### src/rtl/repeat_vote_pkg.sv
// Shared types and helpers for the time-redundant vote controller.
package repeat_vote_pkg;

  typedef enum logic [1:0] {
    S_IDLE    = 2'd0,
    S_FLUSH   = 2'd1,
    S_COLLECT = 2'd2,
    S_DONE    = 2'd3
  } state_t;

  function automatic int cnt_width(input int reps);
    return $clog2(reps + 1);
  endfunction

endpackage

### src/rtl/majority_voter.sv
// Per-bit ones counters plus sample counter; vote/unanimous/samples include the sample being taken this cycle.
module majority_voter
  import repeat_vote_pkg::*;
#(
  parameter int N    = 10,
  parameter int REPS = 5,
  localparam int CW  = cnt_width(REPS)
) (
  input  logic          clk,
  input  logic          reset,
  input  logic          clear,
  input  logic          sample_en,
  input  logic [N-1:0]  data,
  output logic [N-1:0]  vote,
  output logic          unanimous,
  output logic [CW-1:0] samples
);

  logic [CW-1:0] cnt_q [N];
  logic [CW-1:0] cnt_d [N];
  logic [CW-1:0] samples_q, samples_d;

  always_comb begin
    samples_d = samples_q;
    for (int b = 0; b < N; b++) cnt_d[b] = cnt_q[b];
    if (clear) begin
      samples_d = '0;
      for (int b = 0; b < N; b++) cnt_d[b] = '0;
    end else if (sample_en) begin
      samples_d = samples_q + 1'b1;
      for (int b = 0; b < N; b++) cnt_d[b] = cnt_q[b] + CW'(data[b]);
    end
  end

  // Strict majority: ties (only possible with an even sample count) give 0.
  always_comb begin
    vote      = '0;
    unanimous = (samples_d != '0);
    for (int b = 0; b < N; b++) begin
      vote[b] = ({cnt_d[b], 1'b0} > {1'b0, samples_d});
      if ((cnt_d[b] != '0) && (cnt_d[b] != samples_d)) unanimous = 1'b0;
    end
  end

  assign samples = samples_d;

  always_ff @(posedge clk) begin
    if (reset) begin
      samples_q <= '0;
      for (int b = 0; b < N; b++) cnt_q[b] <= '0;
    end else begin
      samples_q <= samples_d;
      for (int b = 0; b < N; b++) cnt_q[b] <= cnt_d[b];
    end
  end

endmodule

### src/rtl/repeat_vote_ctrl.sv
// Runs an unreliable datapath REPS times on one held operand pair and returns the bitwise majority.
module repeat_vote_ctrl
  import repeat_vote_pkg::*;
#(
  parameter int N       = 10,
  parameter int REPS    = 5,
  parameter int FLUSH   = 2,
  parameter int TIMEOUT = 32
) (
  input  logic         clk,
  input  logic         reset,
  input  logic         in_valid_i,
  output logic         in_ready_o,
  input  logic [N-1:0] x_i,
  input  logic [N-1:0] y_i,
  output logic [N-1:0] dp_x_o,
  output logic [N-1:0] dp_y_o,
  input  logic [N-1:0] dp_z_i,
  input  logic         dp_valid_i,
  output logic         out_valid_o,
  input  logic         out_ready_i,
  output logic [N-1:0] z_o,
  output logic         unanimous_o,
  output logic         timeout_o
);

  localparam int CW = cnt_width(REPS);
  localparam int FW = (FLUSH > 0) ? $clog2(FLUSH + 1) : 1;
  localparam int TW = (TIMEOUT > 0) ? $clog2(TIMEOUT + 1) : 1;

  state_t        state_q, state_d;
  logic [FW-1:0] flush_q;
  logic [TW-1:0] to_q;
  logic          accept, sample_en, last_sample, expire;
  logic [N-1:0]  vote;
  logic          vote_unan;
  logic [CW-1:0] samples;

  assign in_ready_o  = (state_q == S_IDLE) && !reset;
  assign out_valid_o = (state_q == S_DONE);
  assign accept      = in_valid_i && in_ready_o;
  assign sample_en   = (state_q == S_COLLECT) && dp_valid_i;
  assign last_sample = sample_en && (samples == CW'(REPS));
  // Expiry fires on the last of TIMEOUT collect cycles, as the counter reaches 0.
  assign expire      = (state_q == S_COLLECT) && (to_q <= TW'(1));

  majority_voter #(.N(N), .REPS(REPS)) u_voter (
    .clk       (clk),
    .reset     (reset),
    .clear     (accept),
    .sample_en (sample_en),
    .data      (dp_z_i),
    .vote      (vote),
    .unanimous (vote_unan),
    .samples   (samples)
  );

  always_comb begin
    state_d = state_q;
    unique case (state_q)
      S_IDLE:    if (accept) state_d = S_FLUSH;
      S_FLUSH:   if (flush_q == '0) state_d = S_COLLECT;
      S_COLLECT: if (last_sample || expire) state_d = S_DONE;
      S_DONE:    if (out_ready_i) state_d = S_IDLE;
      default:   state_d = S_IDLE;
    endcase
  end

  always_ff @(posedge clk) begin
    if (reset) begin
      state_q     <= S_IDLE;
      flush_q     <= '0;
      to_q        <= '0;
      dp_x_o      <= '0;
      dp_y_o      <= '0;
      z_o         <= '0;
      unanimous_o <= 1'b0;
      timeout_o   <= 1'b0;
    end else begin
      state_q <= state_d;
      if (accept) begin
        dp_x_o  <= x_i;
        dp_y_o  <= y_i;
        flush_q <= FW'(FLUSH);
      end else if ((state_q == S_FLUSH) && (flush_q != '0)) begin
        flush_q <= flush_q - 1'b1;
      end
      if ((state_q == S_FLUSH) && (flush_q == '0)) begin
        to_q <= TW'(TIMEOUT);
      end else if ((state_q == S_COLLECT) && (to_q != '0)) begin
        to_q <= to_q - 1'b1;
      end
      // A final sample arriving on the expiry cycle still completes the set normally.
      if ((state_q == S_COLLECT) && (state_d == S_DONE)) begin
        z_o         <= vote;
        unanimous_o <= vote_unan;
        timeout_o   <= !last_sample;
      end
    end
  end

endmodule

### config.mk
export PLATFORM = asap7
export DESIGN_NAME = repeat_vote_ctrl
export DESIGN_NICKNAME = d
export VERILOG_FILES = /design/src/rtl/repeat_vote_pkg.sv /design/src/rtl/majority_voter.sv /design/src/rtl/repeat_vote_ctrl.sv
export SDC_FILE = /design/constraint.sdc
export NUM_CORES = 1
export LEC_CHECK = 0
export ABC_AREA = 1
export BUFFER_PORTS_ARGS = -buffer_cell BUFx2_ASAP7_75t_R
export CAP_MARGIN = 20
export CORE_ASPECT_RATIO = 0.5
export CORE_MARGIN = 1
export CORE_UTILIZATION = 50
export CORNER = WC
export DETAILED_ROUTE_END_ITERATION = 10
export HOLD_SLACK_MARGIN = 2.0
export PLACE_DENSITY = 0.73
export SETUP_SLACK_MARGIN = 30.0
export SYNTH_ARGS = -nofsm -noshare
export SYNTH_HDL_FRONTEND = slang
export SYNTH_SLANG_ARGS = --single-unit
### constraint.sdc
# times in ps, capacitances in fF
create_clock -name clk -period 560 [get_ports clk]
set_input_delay 0 -clock clk [delete_from_list [all_inputs] [get_ports clk]]
set_output_delay 0 -clock clk [all_outputs]
set_load 2 [all_outputs]
# Word-level counts from Yosys, hierarchy flattened
# Memories as Yosys holds them, arrays and structs flattened.
# Index checks and enable logic that the tools add are counted.
# Widths: inputs -> output; s select.
# classes
n_addsub	13
n_lt_le_gt_ge	11
n_eq_ne	15
muxes	36
bitwise_logic	10
n_reduce_logical	41
# op_table
op	count
$mux 30	2
$gt 4x3->1	10
$mux 3	12
$reduce_bool 3->1	11
$add 3x1->3	10
$ne 3x3->1	10
$logic_and 1x1->1	19
$mux 1	13
$mux 2	6
$mux 6	2
$or 1x1->1	10
$pmux 2 s4	1
$eq 2x2->1 const B	3
$le 6x1->1 const B	1
$reduce_bool 2->1	3
$reduce_bool 6->1	1
$sub 6x1->6 const B	1
$logic_not 2->1	2
$reduce_or 2->1	2
$add 3x1->3 const B	1
$eq 3x3->1 const B	1
$eq 2x1->1 const B	1
$logic_not 1->1	2
$sub 2x1->2 const B	1
$logic_or 1x1->1	1
# totals
register_bits	45
mem_bits_rw	30
inputBits	35
output_inout_bits	34
memories	1
# mem_list
name	depth	width	read_ports	rd_clocked_by_memory_dff	wr	line_no	source
u_voter.cnt_q	10	3	10	0	10	majority_voter.sv:19	logic [CW-1:0] cnt_q [N];

# Longest topological paths before layout
# Gate-level depths: netlist of the first run.
# logic_depth
depth_word	16
mapped_depth	15

# Modules after synthesis
# Synthesis of the first run repeated with hierarchy kept, for this count alone.
# hier_totals
cells_unflattened	623
hier_area_um2	77.289
# by_module_without_submodules
module	instances	cells_per_inst	area_per_inst_um2	seq_area_each_um2
majority_voter	1	366	43.769	9.623
repeat_vote_ctrl	1	257	33.519	12.247

# Least setup slack after synthesis of the first run
# OpenSTA, ideal clock, no wires.
# synth_timing
kind	register to register
from	register state_q[1]
to	register unanimous_o
t_arrival_ps	502.3
required_ps	530.1
slack_ps	27.8
stages_incl_launch_ff	15
path_buffers	1
synth_period_minus_slack_ps	532.2
cell_sequence	DFFHQNx1 -> INVx3 -> NAND3x2 -> NAND2x1 -> OAI21x1 -> NAND2x2 -> INVx4 -> BUFx6f -> XOR2x2 -> AOI21x1 -> NOR2x1 -> NAND2x1 -> NOR2x1 -> NAND2x1 -> AOI21x1
# synth_via
elab_chain_len	16
word_cells_on_any_way	63
cone_classes	eq/ne (15); mux (19); reduce/logical (29)
# synth_rtl
item	line_no	source
start, declared	repeat_vote_ctrl.sv:31	state_t state_q, state_d;
start signal, assigned	repeat_vote_ctrl.sv:80	state_q <= state_d;
$eq 2x2->1 or $logic_not 2->1 (tied branches)	--	
$logic_and 1x1->1 (on tied branches)	repeat_vote_ctrl.sv:42, repeat_vote_ctrl.sv:39	
$mux 30 (tied with other cells)	majority_voter.sv:29	end else if (sample_en) begin
$mux 30 or $mux 3 (tied branches)	majority_voter.sv:26	if (clear) begin
$ne 3x3->1 or $reduce_bool 3->1 (tied branches)	majority_voter.sv:41	if ((cnt_d[b] != '0) && (cnt_d[b] != samples_d)) unanimous = 1'b0;
$logic_and 1x1->1	majority_voter.sv:41	
$mux 1 (10 in series)	majority_voter.sv:41	
end signal, assigned	repeat_vote_ctrl.sv:96	unanimous_o <= vote_unan;
end, declared	repeat_vote_ctrl.sv:23	output logic unanimous_o,
# Several ways; a longest one is shown, not always the timed one.
# A chain may end at the register's enable or synchronous reset.

# Worst setup path in the final report of the first run
# Same ends and word-level chain as after synthesis.

==> summary.txt, run 1 <==
Buffers on Ports - 68
Status - finished, final reports clean
Synth Register Bits - 75
Worst EP required - 645 ps
DRC - 0
Mean Syn Cell Area - 0.119 sq um
Vias - 5705
DP Cell Count - 793
Top post-synthesis cells by count - INVx1, NOR2x1, DFFHQNx1, OAI21x1, OA21x2
Most frequent CP cell - NOR2x1
Worst Setup Slack, final - 8.52 ps
Routed WL - 1480 um
Vias in the first global route - 5520
Diodes inserted - 0
Post-place setup slack - -9.33 ps
Critical Path End Type - flip-flop
Layout cell share with drive strength beyond 1 - 0.415
Syn_nets - 683
Slowest-stage cell, CP - DFFHQNx1
First drt pass iteration count - 3
Filler cells - 797
Fmax - 1810 MHz
Mapped Cells - 648
Peak VDD IR - 1500 uV
Critical path class - flip-flop to flip-flop
Largest net degree at the start of global routing - 41
CP arrival - 636 ps
Top post-synthesis cells by area - DFFHQNx1, OAI21x1, NOR2x1
Least-Margin Pin Slew - 254 ps
Ys flop type - DFFHQNx1
Final Max Tran Viols - 0
Non-Filler Instances - 867
Leak pwr - 1300 nW
DP HPWL - 1070 um
Pwr dens - 3430 nW/um^2
Seq/Total Area, Yosys - 0.283
FP Rows - 32
Post-Syn Area - 77.2 sq um
CTS H-tree depth - 3
Clk slew on worst S/H paths - 43 ps
RSZ-0062 raised after global routing - true
Total gr overflow - 0
Max Cap Viol - 0
CP Cell Sequence - BUFx3 -> NAND2x2 -> NOR2x2 -> NAND2x2 -> OAI21x1 -> BUFx6f -> XOR2x2 -> NOR2x1 -> AOI21x1 -> NOR2x1 -> NAND2x1 -> NOR2x1 -> NAND2x1 -> AOI21x1
Worst-Skew Late Latency - 96 ps
Chip width - 19.6 um
Critical Path Source Type - flip-flop
CP delay by family, top - simple AND/OR/NAND/NOR gates
DR WL/cell - 1.70 um
Routability cong. - 0.567
Die Area - 211 sq um
I/O pin cnt - 69
CTS Buf Count - 9
Post-synth top area share - 0.283
Crit path largest cell delay - 103 ps
Worst Path Buf+Inv - 2
Simple-gate share of the synthesized area - 0.288
Total track usage - 0.0883
Clk_skew - 7.53 ps
Core footprint - 151 sq um
Xor and xnor area share after synthesis - 0.0582
Drt initial violations - 114
Fin crit share - 0.985
Ys Warns - 2
Final number of hold-violating endpoints - 0
Worst hold path class - input pin to flip-flop
Nets - 833
Distinct cell type count after synthesis - 34
Largest family of logic cells by synthesized area - simple AND/OR/NAND/NOR gates
Adder-cell share of the synthesized area - 0.00510
Most common cell in the netlist - INVx1
Worst Path Max Fanout - 7
Compound-cell area share of the yosys netlist - 0.262
Async SR Flop Fraction - 0
Root Driver - BUFx4
Clock sink total - 75
First-pass GRT wire length - 2430 um
Initial Util - 0.510
Final setup fails - 0
Rel. slew slack - 0.207
Antenna Nets Post-Route - 0
Minimum clock period - 551 ps
Finished Core Util - 0.606
CTS max path bufs - 2
Layout area overhead - 18.6%
Area leader, netlist - DFFHQNx1
CTS tree - done
Die height - 10.8 um
Routed vias/inst - 6.58
==> metal layers <==
layer,global-route usage,wire [um]
M7,0.000568,0
M5,0.0193,37
M3,0.184,714
M6,0.000295,0
M2,0.195,592
M4,0.0289,129
==> logic make-up after synthesis <==
logic type	after synthesis
AND/OR/NAND/NOR	224
AO/OA/AOI/OAI	183
buffers and inverters	135
flip-flops	75
XOR/XNOR	28
adder cells (fa/ha/maj)	3
==> through the flow <==
step / hold slack, ps / area [sq um] / setup TNS (ps) / power, mW
2_1_floorplan: 36.5 / 77.3 / 0 / 0.201
3_3_place_gp: 34.8 / 84.2 / -0.295 / 0.215
3_5_place_dp: 34.4 / 84.2 / -9.33 / 0.215
4_1_cts: 4.82 / 91.3 / 0 / 0.314
5_1_grt: 4.74 / 91.5 / -8.98 / 0.322
6_report: 6.86 / 91.5 / 0 / 0.314
==> where the power goes <==
group	total [mW]	leakage [nW]	internal (mW)	switching [mW]
clock	0.0976	37.4	0.0452	0.0524
combinational	0.0773	1070	0.0358	0.0404
sequential	0.139	194	0.135	0.00357
==> worst register-to-register path, stage by stage (launching register included) <==
cell and delay (ps):
DFFHQNx1 103, BUFx3 43, NAND2x2 19, NOR2x2 27, NAND2x2 50, OAI21x1 61, BUFx6f 46, XOR2x2 53
NOR2x1 16, AOI21x1 22, NOR2x1 20, NAND2x1 26, NOR2x1 21, NAND2x1 19, AOI21x1 15
==> sequential cells by signal, summed over array words and instances (netlist names) <==
name,cells
u_voter.cnt_q,30
dp_x_o,10
dp_y_o,10
z_o,10
to_q,6
u_voter.samples_q,3
flush_q,2
state_q,2
timeout_o,1
unanimous_o,1
==> cells in the final DEF (no fill, tap or decap), drive strengths merged, types with 9 or more instances in the layout <==
master,n
AND3,14
AOI21,36
DFFHQN,75
OA21,59
XOR2,25
BUF,180
NAND2,55
NOR3,9
NOR2,82
NAND3,18
INV,108
AO21,14
AND2,39
OAI21,64
==> layout make-up <==
class	instances	area (sq um)	area share
clock buffer	11	1.47	0.0161
clock inverter	5	1.04	0.0113
inverter	105	4.77	0.0521
multi-input combinational	438	47.3	0.517
sequential	75	21.9	0.239
tap	64	1.87	0.0204
timing repair buffer	169	13.2	0.144
==> worst paths after layout <==
kind              startpoint                   end  slack [ps]  cells after the start
hold / removal     dp_z_i[7]  u_voter.cnt_q[0][23]           7                      6
setup / recovery  state_q[1]           unanimous_o           9                     14
hold reg to reg       z_o[8]                z_o[8]          92                      1
setup reg to reg  state_q[1]           unanimous_o           9                     14
==> timing repair <==
item / 4_1_cts / 5_1_grt
gates resized for setup: 10 / 2
hold buffers: 49 / 0
pin swaps: 3 / 3
hold endpoints to repair: 24 / 0
setup buffers: 7 / 2
setup endpoints to repair: 11 / 11
Note: power is estimated with default switching activity, not from simulation.
==> run 2, diff against run 1 <==
- ABC_AREA: 1 -> 0
- HOLD_SLACK_MARGIN: 2.0 -> unset
- PLACE_DENSITY: 0.73 -> 0.76
- clock period: 560 -> 475 ps (I/O delays scaled with it)
==> run 2 against run 1 <==
The flow now finishes with violations (setup timing). Cell count fell by 10%. Maximum frequency is 1.2% lower. Die area decreased by 8.8%. Critical path type unchanged. Critical endpoint unchanged.
==> summary.txt, run 2 <==
Worst Setup Slack, final - -83.1 ps
CTS max path bufs - 2
Post-Syn Area - 69.3 sq um
Mean Syn Cell Area - 0.126 sq um
Crit path largest cell delay - 102 ps
Buffers on Ports - 68
Die height - 10.3 um
Nets - 750
Total track usage - 0.0915
CTS tree - done
Die Area - 193 sq um
CP Cell Sequence - BUFx6f -> OR4x1 -> BUFx6f -> NAND3x2 -> XNOR2x1 -> OA211x2 -> AO32x1 -> AND5x1 -> AND5x1 -> AO21x2
Commonest non-fill, non-tap cell in the layout - BUFx2
Top post-synthesis cells by area - DFFHQNx1, AND3x1, XNOR2x2
First drt pass iteration count - 4
Clk slew on worst S/H paths - 37 ps
Slowest-stage cell, CP - DFFHQNx1
Fmax - 1790 MHz
CP arrival - 633 ps
I/O pin cnt - 69
Diodes inserted - 0
Fin crit share - 1.18
Rel. slew slack - 0.454
Mapped Cells - 548
Routability cong. - 0.564
Post-placement cell area - 79.9 sq um
Root Driver - BUFx4
Failing checks - setup timing
Filler cells - 653
Initial Util - 0.516
Finished Core Util - 0.632
Seq/Total Area, Yosys - 0.316
Area leader, netlist - DFFHQNx1
Worst EP required - 550 ps
Routed vias/inst - 7.04
Worst-Skew Late Latency - 94 ps
Max Cap Viol - 0
Least-Margin Pin Slew - 175 ps
Leak pwr - 1270 nW
Clock sink total - 75
Drt initial violations - 138
RSZ-0062 raised after global routing - true
DR WL/cell - 1.87 um
Synth Register Bits - 75
Clock share of power - 0.262
Sw Pwr - 0.103 mW
Most flop-heavy register - u_voter.cnt_q
Logic pwr share - 0.270
Vias - 5483
Max FFs per register - 30
Peak VDD IR - 2290 uV
Critical Path End Type - flip-flop
Worst hold path class - input pin to flip-flop
Async SR Flop Fraction - 0
Most frequent cells in the layout - BUFx2, DFFHQNx1, INVx1
Layout cell share with drive strength beyond 1 - 0.529
Post-synth top area share - 0.316
Syn_nets - 583
Minimum clock period - 558 ps
Critical Path Source Type - flip-flop
Total gr overflow - 0
Worst Path Max Fanout - 8
CTS H-tree depth - 3
Chip width - 18.6 um
Pwr dens - 4120 nW/um^2
FP Rows - 30
Largest net degree at the start of global routing - 48
Hold Slack - 5.84 ps
Final Max Tran Viols - 0
CTS Buf Count - 9
Net Sw Frac - 0.294
Setup TNS - -484 ps
DRC - 0
Critical path class - flip-flop to flip-flop
P_int - 0.246 mW
Layout area overhead - 22.5%
Routed WL - 1450 um
Final number of hold-violating endpoints - 0
Sequential Power Share - 0.468
Top post-synthesis cells by count - DFFHQNx1, INVx1, AND3x1, BUFx2, NAND2x1
Post-route design area - 84.9 sq um
Core footprint - 134 sq um
Clk_skew - 6.25 ps
Total power - 0.349 mW
Distinct cell type count after synthesis - 45
Vias in the first global route - 5109
Status - complete, but fails checks
First-pass GRT wire length - 2310 um
Ys flop type - DFFHQNx1
Antenna Nets Post-Route - 0
Ys Warns - 2
Final setup fails - 11
DP HPWL - 1090 um
Most common cell in the netlist - DFFHQNx1
## run 2: cell count changes in the layout (fill, tap and decap cells not counted), moves of 26 or more
cell,previous run,this run
OR2x2,1,33
OAI21x1,64,1
AND3x1,14,44
OA21x2,59,10
NOR2x1,77,23
AND2x2,39,13
INVx1,98,58
## run 2: per-layer routing
layer	share of wire	GRT usage	wire, um	vias to the layer above
M7	0	0	0	-
M6	0	0	0	0
M5	0.021	0.0210	30	0
M4	0.11	0.0308	167	38
M3	0.47	0.180	677	329
M2	0.40	0.212	578	2923
M1	-	-	-	2193
## run 2: power by group through the flow
stage | registers [mW] | clock network [mW] | logic (mW)
6_report | 0.164 | 0.0914 | 0.0943
5_1_grt | 0.164 | 0.0963 | 0.0983
4_1_cts | 0.164 | 0.0921 | 0.0914
3_5_place_dp | 0.170 | 0 | 0.0871
3_3_place_gp | 0.169 | 0 | 0.0867
2_1_floorplan | 0.169 | 0 | 0.0684
## run 2: logic make-up (layout without fill, tap and decap cells)
group	after synthesis	in the layout	synth area share
buf+inv	119	290	0.112
fa+ha+maj	10	10	0.0189
compound gates	103	103	0.193
simple gates	205	205	0.276
flops	75	75	0.316
xor+xnor	36	36	0.0840
## run 2: area by class of cell
class | count | area (sq um) | share of cell area
Multi-Input combinational cell | 354 | 39.8 | 0.469
Sequential cell | 75 | 21.9 | 0.258
Timing Repair Buffer | 214 | 17.1 | 0.202
Inverter | 61 | 2.81 | 0.0332
Tap cell | 60 | 1.75 | 0.0206
Clock buffer | 11 | 1.24 | 0.0146
Clock inverter | 4 | 0.292 | 0.00344
## run 2: final timing paths
check              from                   to  slack [ps]  depth (start not counted)
max reg2reg  state_q[1]          unanimous_o         -83                         10
min reg2reg      z_o[4]               z_o[4]          85                          1
min           dp_z_i[3]  u_voter.cnt_q[0][9]           6                          5
max          state_q[1]          unanimous_o         -83                         10
## run 2: worst max-delay path, delay by kind of cell (launching register included)
kind                      cells  cell delay [ps]
DFF                           1              102
and+or+nand+nor               4              209
AOI/OAI and AO/OA             3              105
buffers and inverters         2               82
xor gates and xnor gates      1               37
## run 2: repair_timing
| action | 4_1_cts | 5_1_grt |
|---|---|---|
| pin swaps | 8 | 6 |
| hold endpoints to repair | 26 | 1 |
| hold buffers | 27 | 1 |
| cloned | 0 | 0 |
| endpoints found under the setup margin | 29 | 33 |
| setup buffers | 3 | 3 |
| gates resized for setup | 12 | 19 |
## run 2: metrics by stage
stage | cells | worst slack (ps)
after floorplan | 548 | -63.7
after global placement | 730 | -76.4
after detailed placement | 730 | -78.3
after CTS | 775 | -82.2
after global routing | 779 | -88.6
final | 779 | -83.1
==> run 3, diff against run 2 <==
- BUFFER_PORTS_ARGS: -buffer_cell BUFx2_ASAP7_75t_R -> unset
- DONT_BUFFER_PORTS: unset -> 1
- PLACE_DENSITY: 0.76 -> 0.71
==> run 3 against run 2 <==
Via count fell by 2.6%. Clock-buffer cell count up 1. Clock power up 21%. Sequential power hardly changed. The flow finishes with violations (hold timing, setup timing). Maximum frequency increased by 0.64%. Worst hold slack got worse by 110 ps. Setup slack improved by 3.6 ps. Cell area is 1.9% lower.
==> summary.txt, run 3 (synthesized netlist as in run 2, its figures left out) <==
Worst EP required - 551 ps
RSZ-0062 raised after global routing - true
Slowest-stage cell, CP - DFFHQNx1
Core footprint - 134 sq um
Final setup fails - 16
Most frequent cells in the layout - BUFx2, DFFHQNx1, INVx1
Worst reg2reg endpoint - unanimous_o
DR WL/cell - 1.96 um
Routed WL - 1460 um
Most flop-heavy register - u_voter.cnt_q
Non-Filler Instances - 748
DRC - 0
Worst-case reg-to-reg path depth - 10
Hold Path Stages - 1
Sink of the worst hold path - state_q[0]
Max FFs per register - 30
Clk_skew - 7.64 ps
RR Startpoint - state_q[1]
Peak VDD IR - 2320 uV
Clk slew on worst S/H paths - 39 ps
Fmax - 1800 MHz
Critical Path Source Type - flip-flop
Drt initial violations - 82
Failing checks - hold timing, setup timing
Diodes inserted - 0
Die Area - 193 sq um
Vias - 5340
Hold Slack - -106 ps
Worst-Skew Late Latency - 95 ps
Rel. slew slack - 0.464
Pwr dens - 4330 nW/um^2
Routed vias/inst - 7.14
Layout area overhead - 20.2%
I/O pin cnt - 69
Worst Path Max Fanout - 20
Commonest non-fill, non-tap cell in the layout - BUFx2
DP Cell Count - 642
Filler cells - 657
CTS Buf Count - 9
Critical path class - flip-flop to flip-flop
First-pass GRT wire length - 2330 um
Final Max Tran Viols - 0
Fin crit share - 1.17
Startpoint of the worst hold path - reset
Buffers on Ports - 0
FF-to-FF setup slack - -80 ps
FP Rows - 30
Routed M2 length - 567 um
DR WL M4 - 198 um
CTS tree - done
Routability cong. - 0.561
Total gr overflow - 0
Antenna Nets Post-Route - 0
Max Cap Viol - 0
Total track usage - 0.0933
Critical Path End Type - flip-flop
Die height - 10.3 um
Largest net degree at the start of global routing - 48
Worst hold path class - input pin to flip-flop
Nets - 718
Layout cell share with drive strength beyond 1 - 0.504
CP arrival - 631 ps
Minimum clock period - 555 ps
Leak pwr - 1240 nW
Root Driver - BUFx4
First drt pass iteration count - 4
Crit path largest cell delay - 111 ps
CP Cell Sequence - BUFx6f -> NAND2x2 -> OR3x2 -> BUFx6f -> NAND2x2 -> XNOR2x1 -> AO32x1 -> AND5x1 -> AND5x1 -> AO21x2
Initial Util - 0.516
Chip width - 18.6 um
M3 wire length - 670 um
Worst Setup Slack, final - -79.6 ps
Status - complete, but fails checks
CTS H-tree depth - 3
Final number of hold-violating endpoints - 23
CTS max path bufs - 2
Clock sink total - 75
Least-Margin Pin Slew - 172 ps
Vias in the first global route - 4923
DP HPWL - 999 um
-- run 3: worst max path at each step --
| stage | endpoint | startpoint |
|---|---|---|
| after floorplan | unanimous_o | state_q[0] |
| after global placement | unanimous_o | state_q[0] |
| after detailed placement | unanimous_o | state_q[0] |
| after CTS | unanimous_o | state_q[1] |
| after global routing | unanimous_o | state_q[1] |
| final | unanimous_o | state_q[1] |
-- run 3: cell type report --
type / instances / area (sq um) / share of cell area
multi-input combinational: 354 / 40.1 / 0.481
sequential: 75 / 21.9 / 0.263
timing repair buffer: 182 / 14.8 / 0.178
inverter: 61 / 2.81 / 0.0338
tap: 60 / 1.75 / 0.0210
clock buffer: 12 / 1.63 / 0.0196
clock inverter: 4 / 0.350 / 0.00420
-- run 3: critical path: cells and delay by family (launching register included) --
family	cells	cell delay, ps
AOI/OAI and AO/OA	2	67
and+or+nand+nor	5	227
buffers and inverters	2	96
DFF	1	111
xor gates and xnor gates	1	33
-- run 3: per-layer routing --
layer,track usage,share of wire,up-vias
M4,0.0414,0.14,37
M1,-,-,2128
M2,0.213,0.39,2848
M6,0,0,0
M5,0.0206,0.019,0
M3,0.179,0.46,327
M7,0,0,-
-- run 3: what timing repair did --
item                       4_1_cts  5_1_grt
cloned                           1        0
pin swaps                        8       13
setup buffers                    8        4
hold endpoints to repair        58       25
gates resized for setup         23        9
setup endpoints to repair       32       37
hold buffers                    75        2
-- run 3: power by group --
| group | internal [mW] | switching (mW) | leakage (nW) |
|---|---|---|---|
| Sequential | 0.159 | 0.00460 | 195 |
| Clock | 0.0552 | 0.0557 | 35.6 |
| Combinational | 0.0430 | 0.0422 | 1010 |
-- run 3: through the flow --
| step | cell area [sq um] | power [mW] | setup WS [ps] | setup TNS [ps] | util |
|---|---|---|---|---|---|
| floorplan | 69.7 | 0.237 | -63.7 | -251 | - |
| finish | 83.3 | 0.361 | -79.6 | -237 | 0.620 |
| CTS | 82.5 | 0.359 | -77.4 | -196 | 0.614 |
| global placement | 73.6 | 0.240 | -77.1 | -256 | 0.548 |
| detailed placement | 73.6 | 0.241 | -79.4 | -264 | 0.548 |
| global route | 83.3 | 0.371 | -95.5 | -527 | 0.620 |
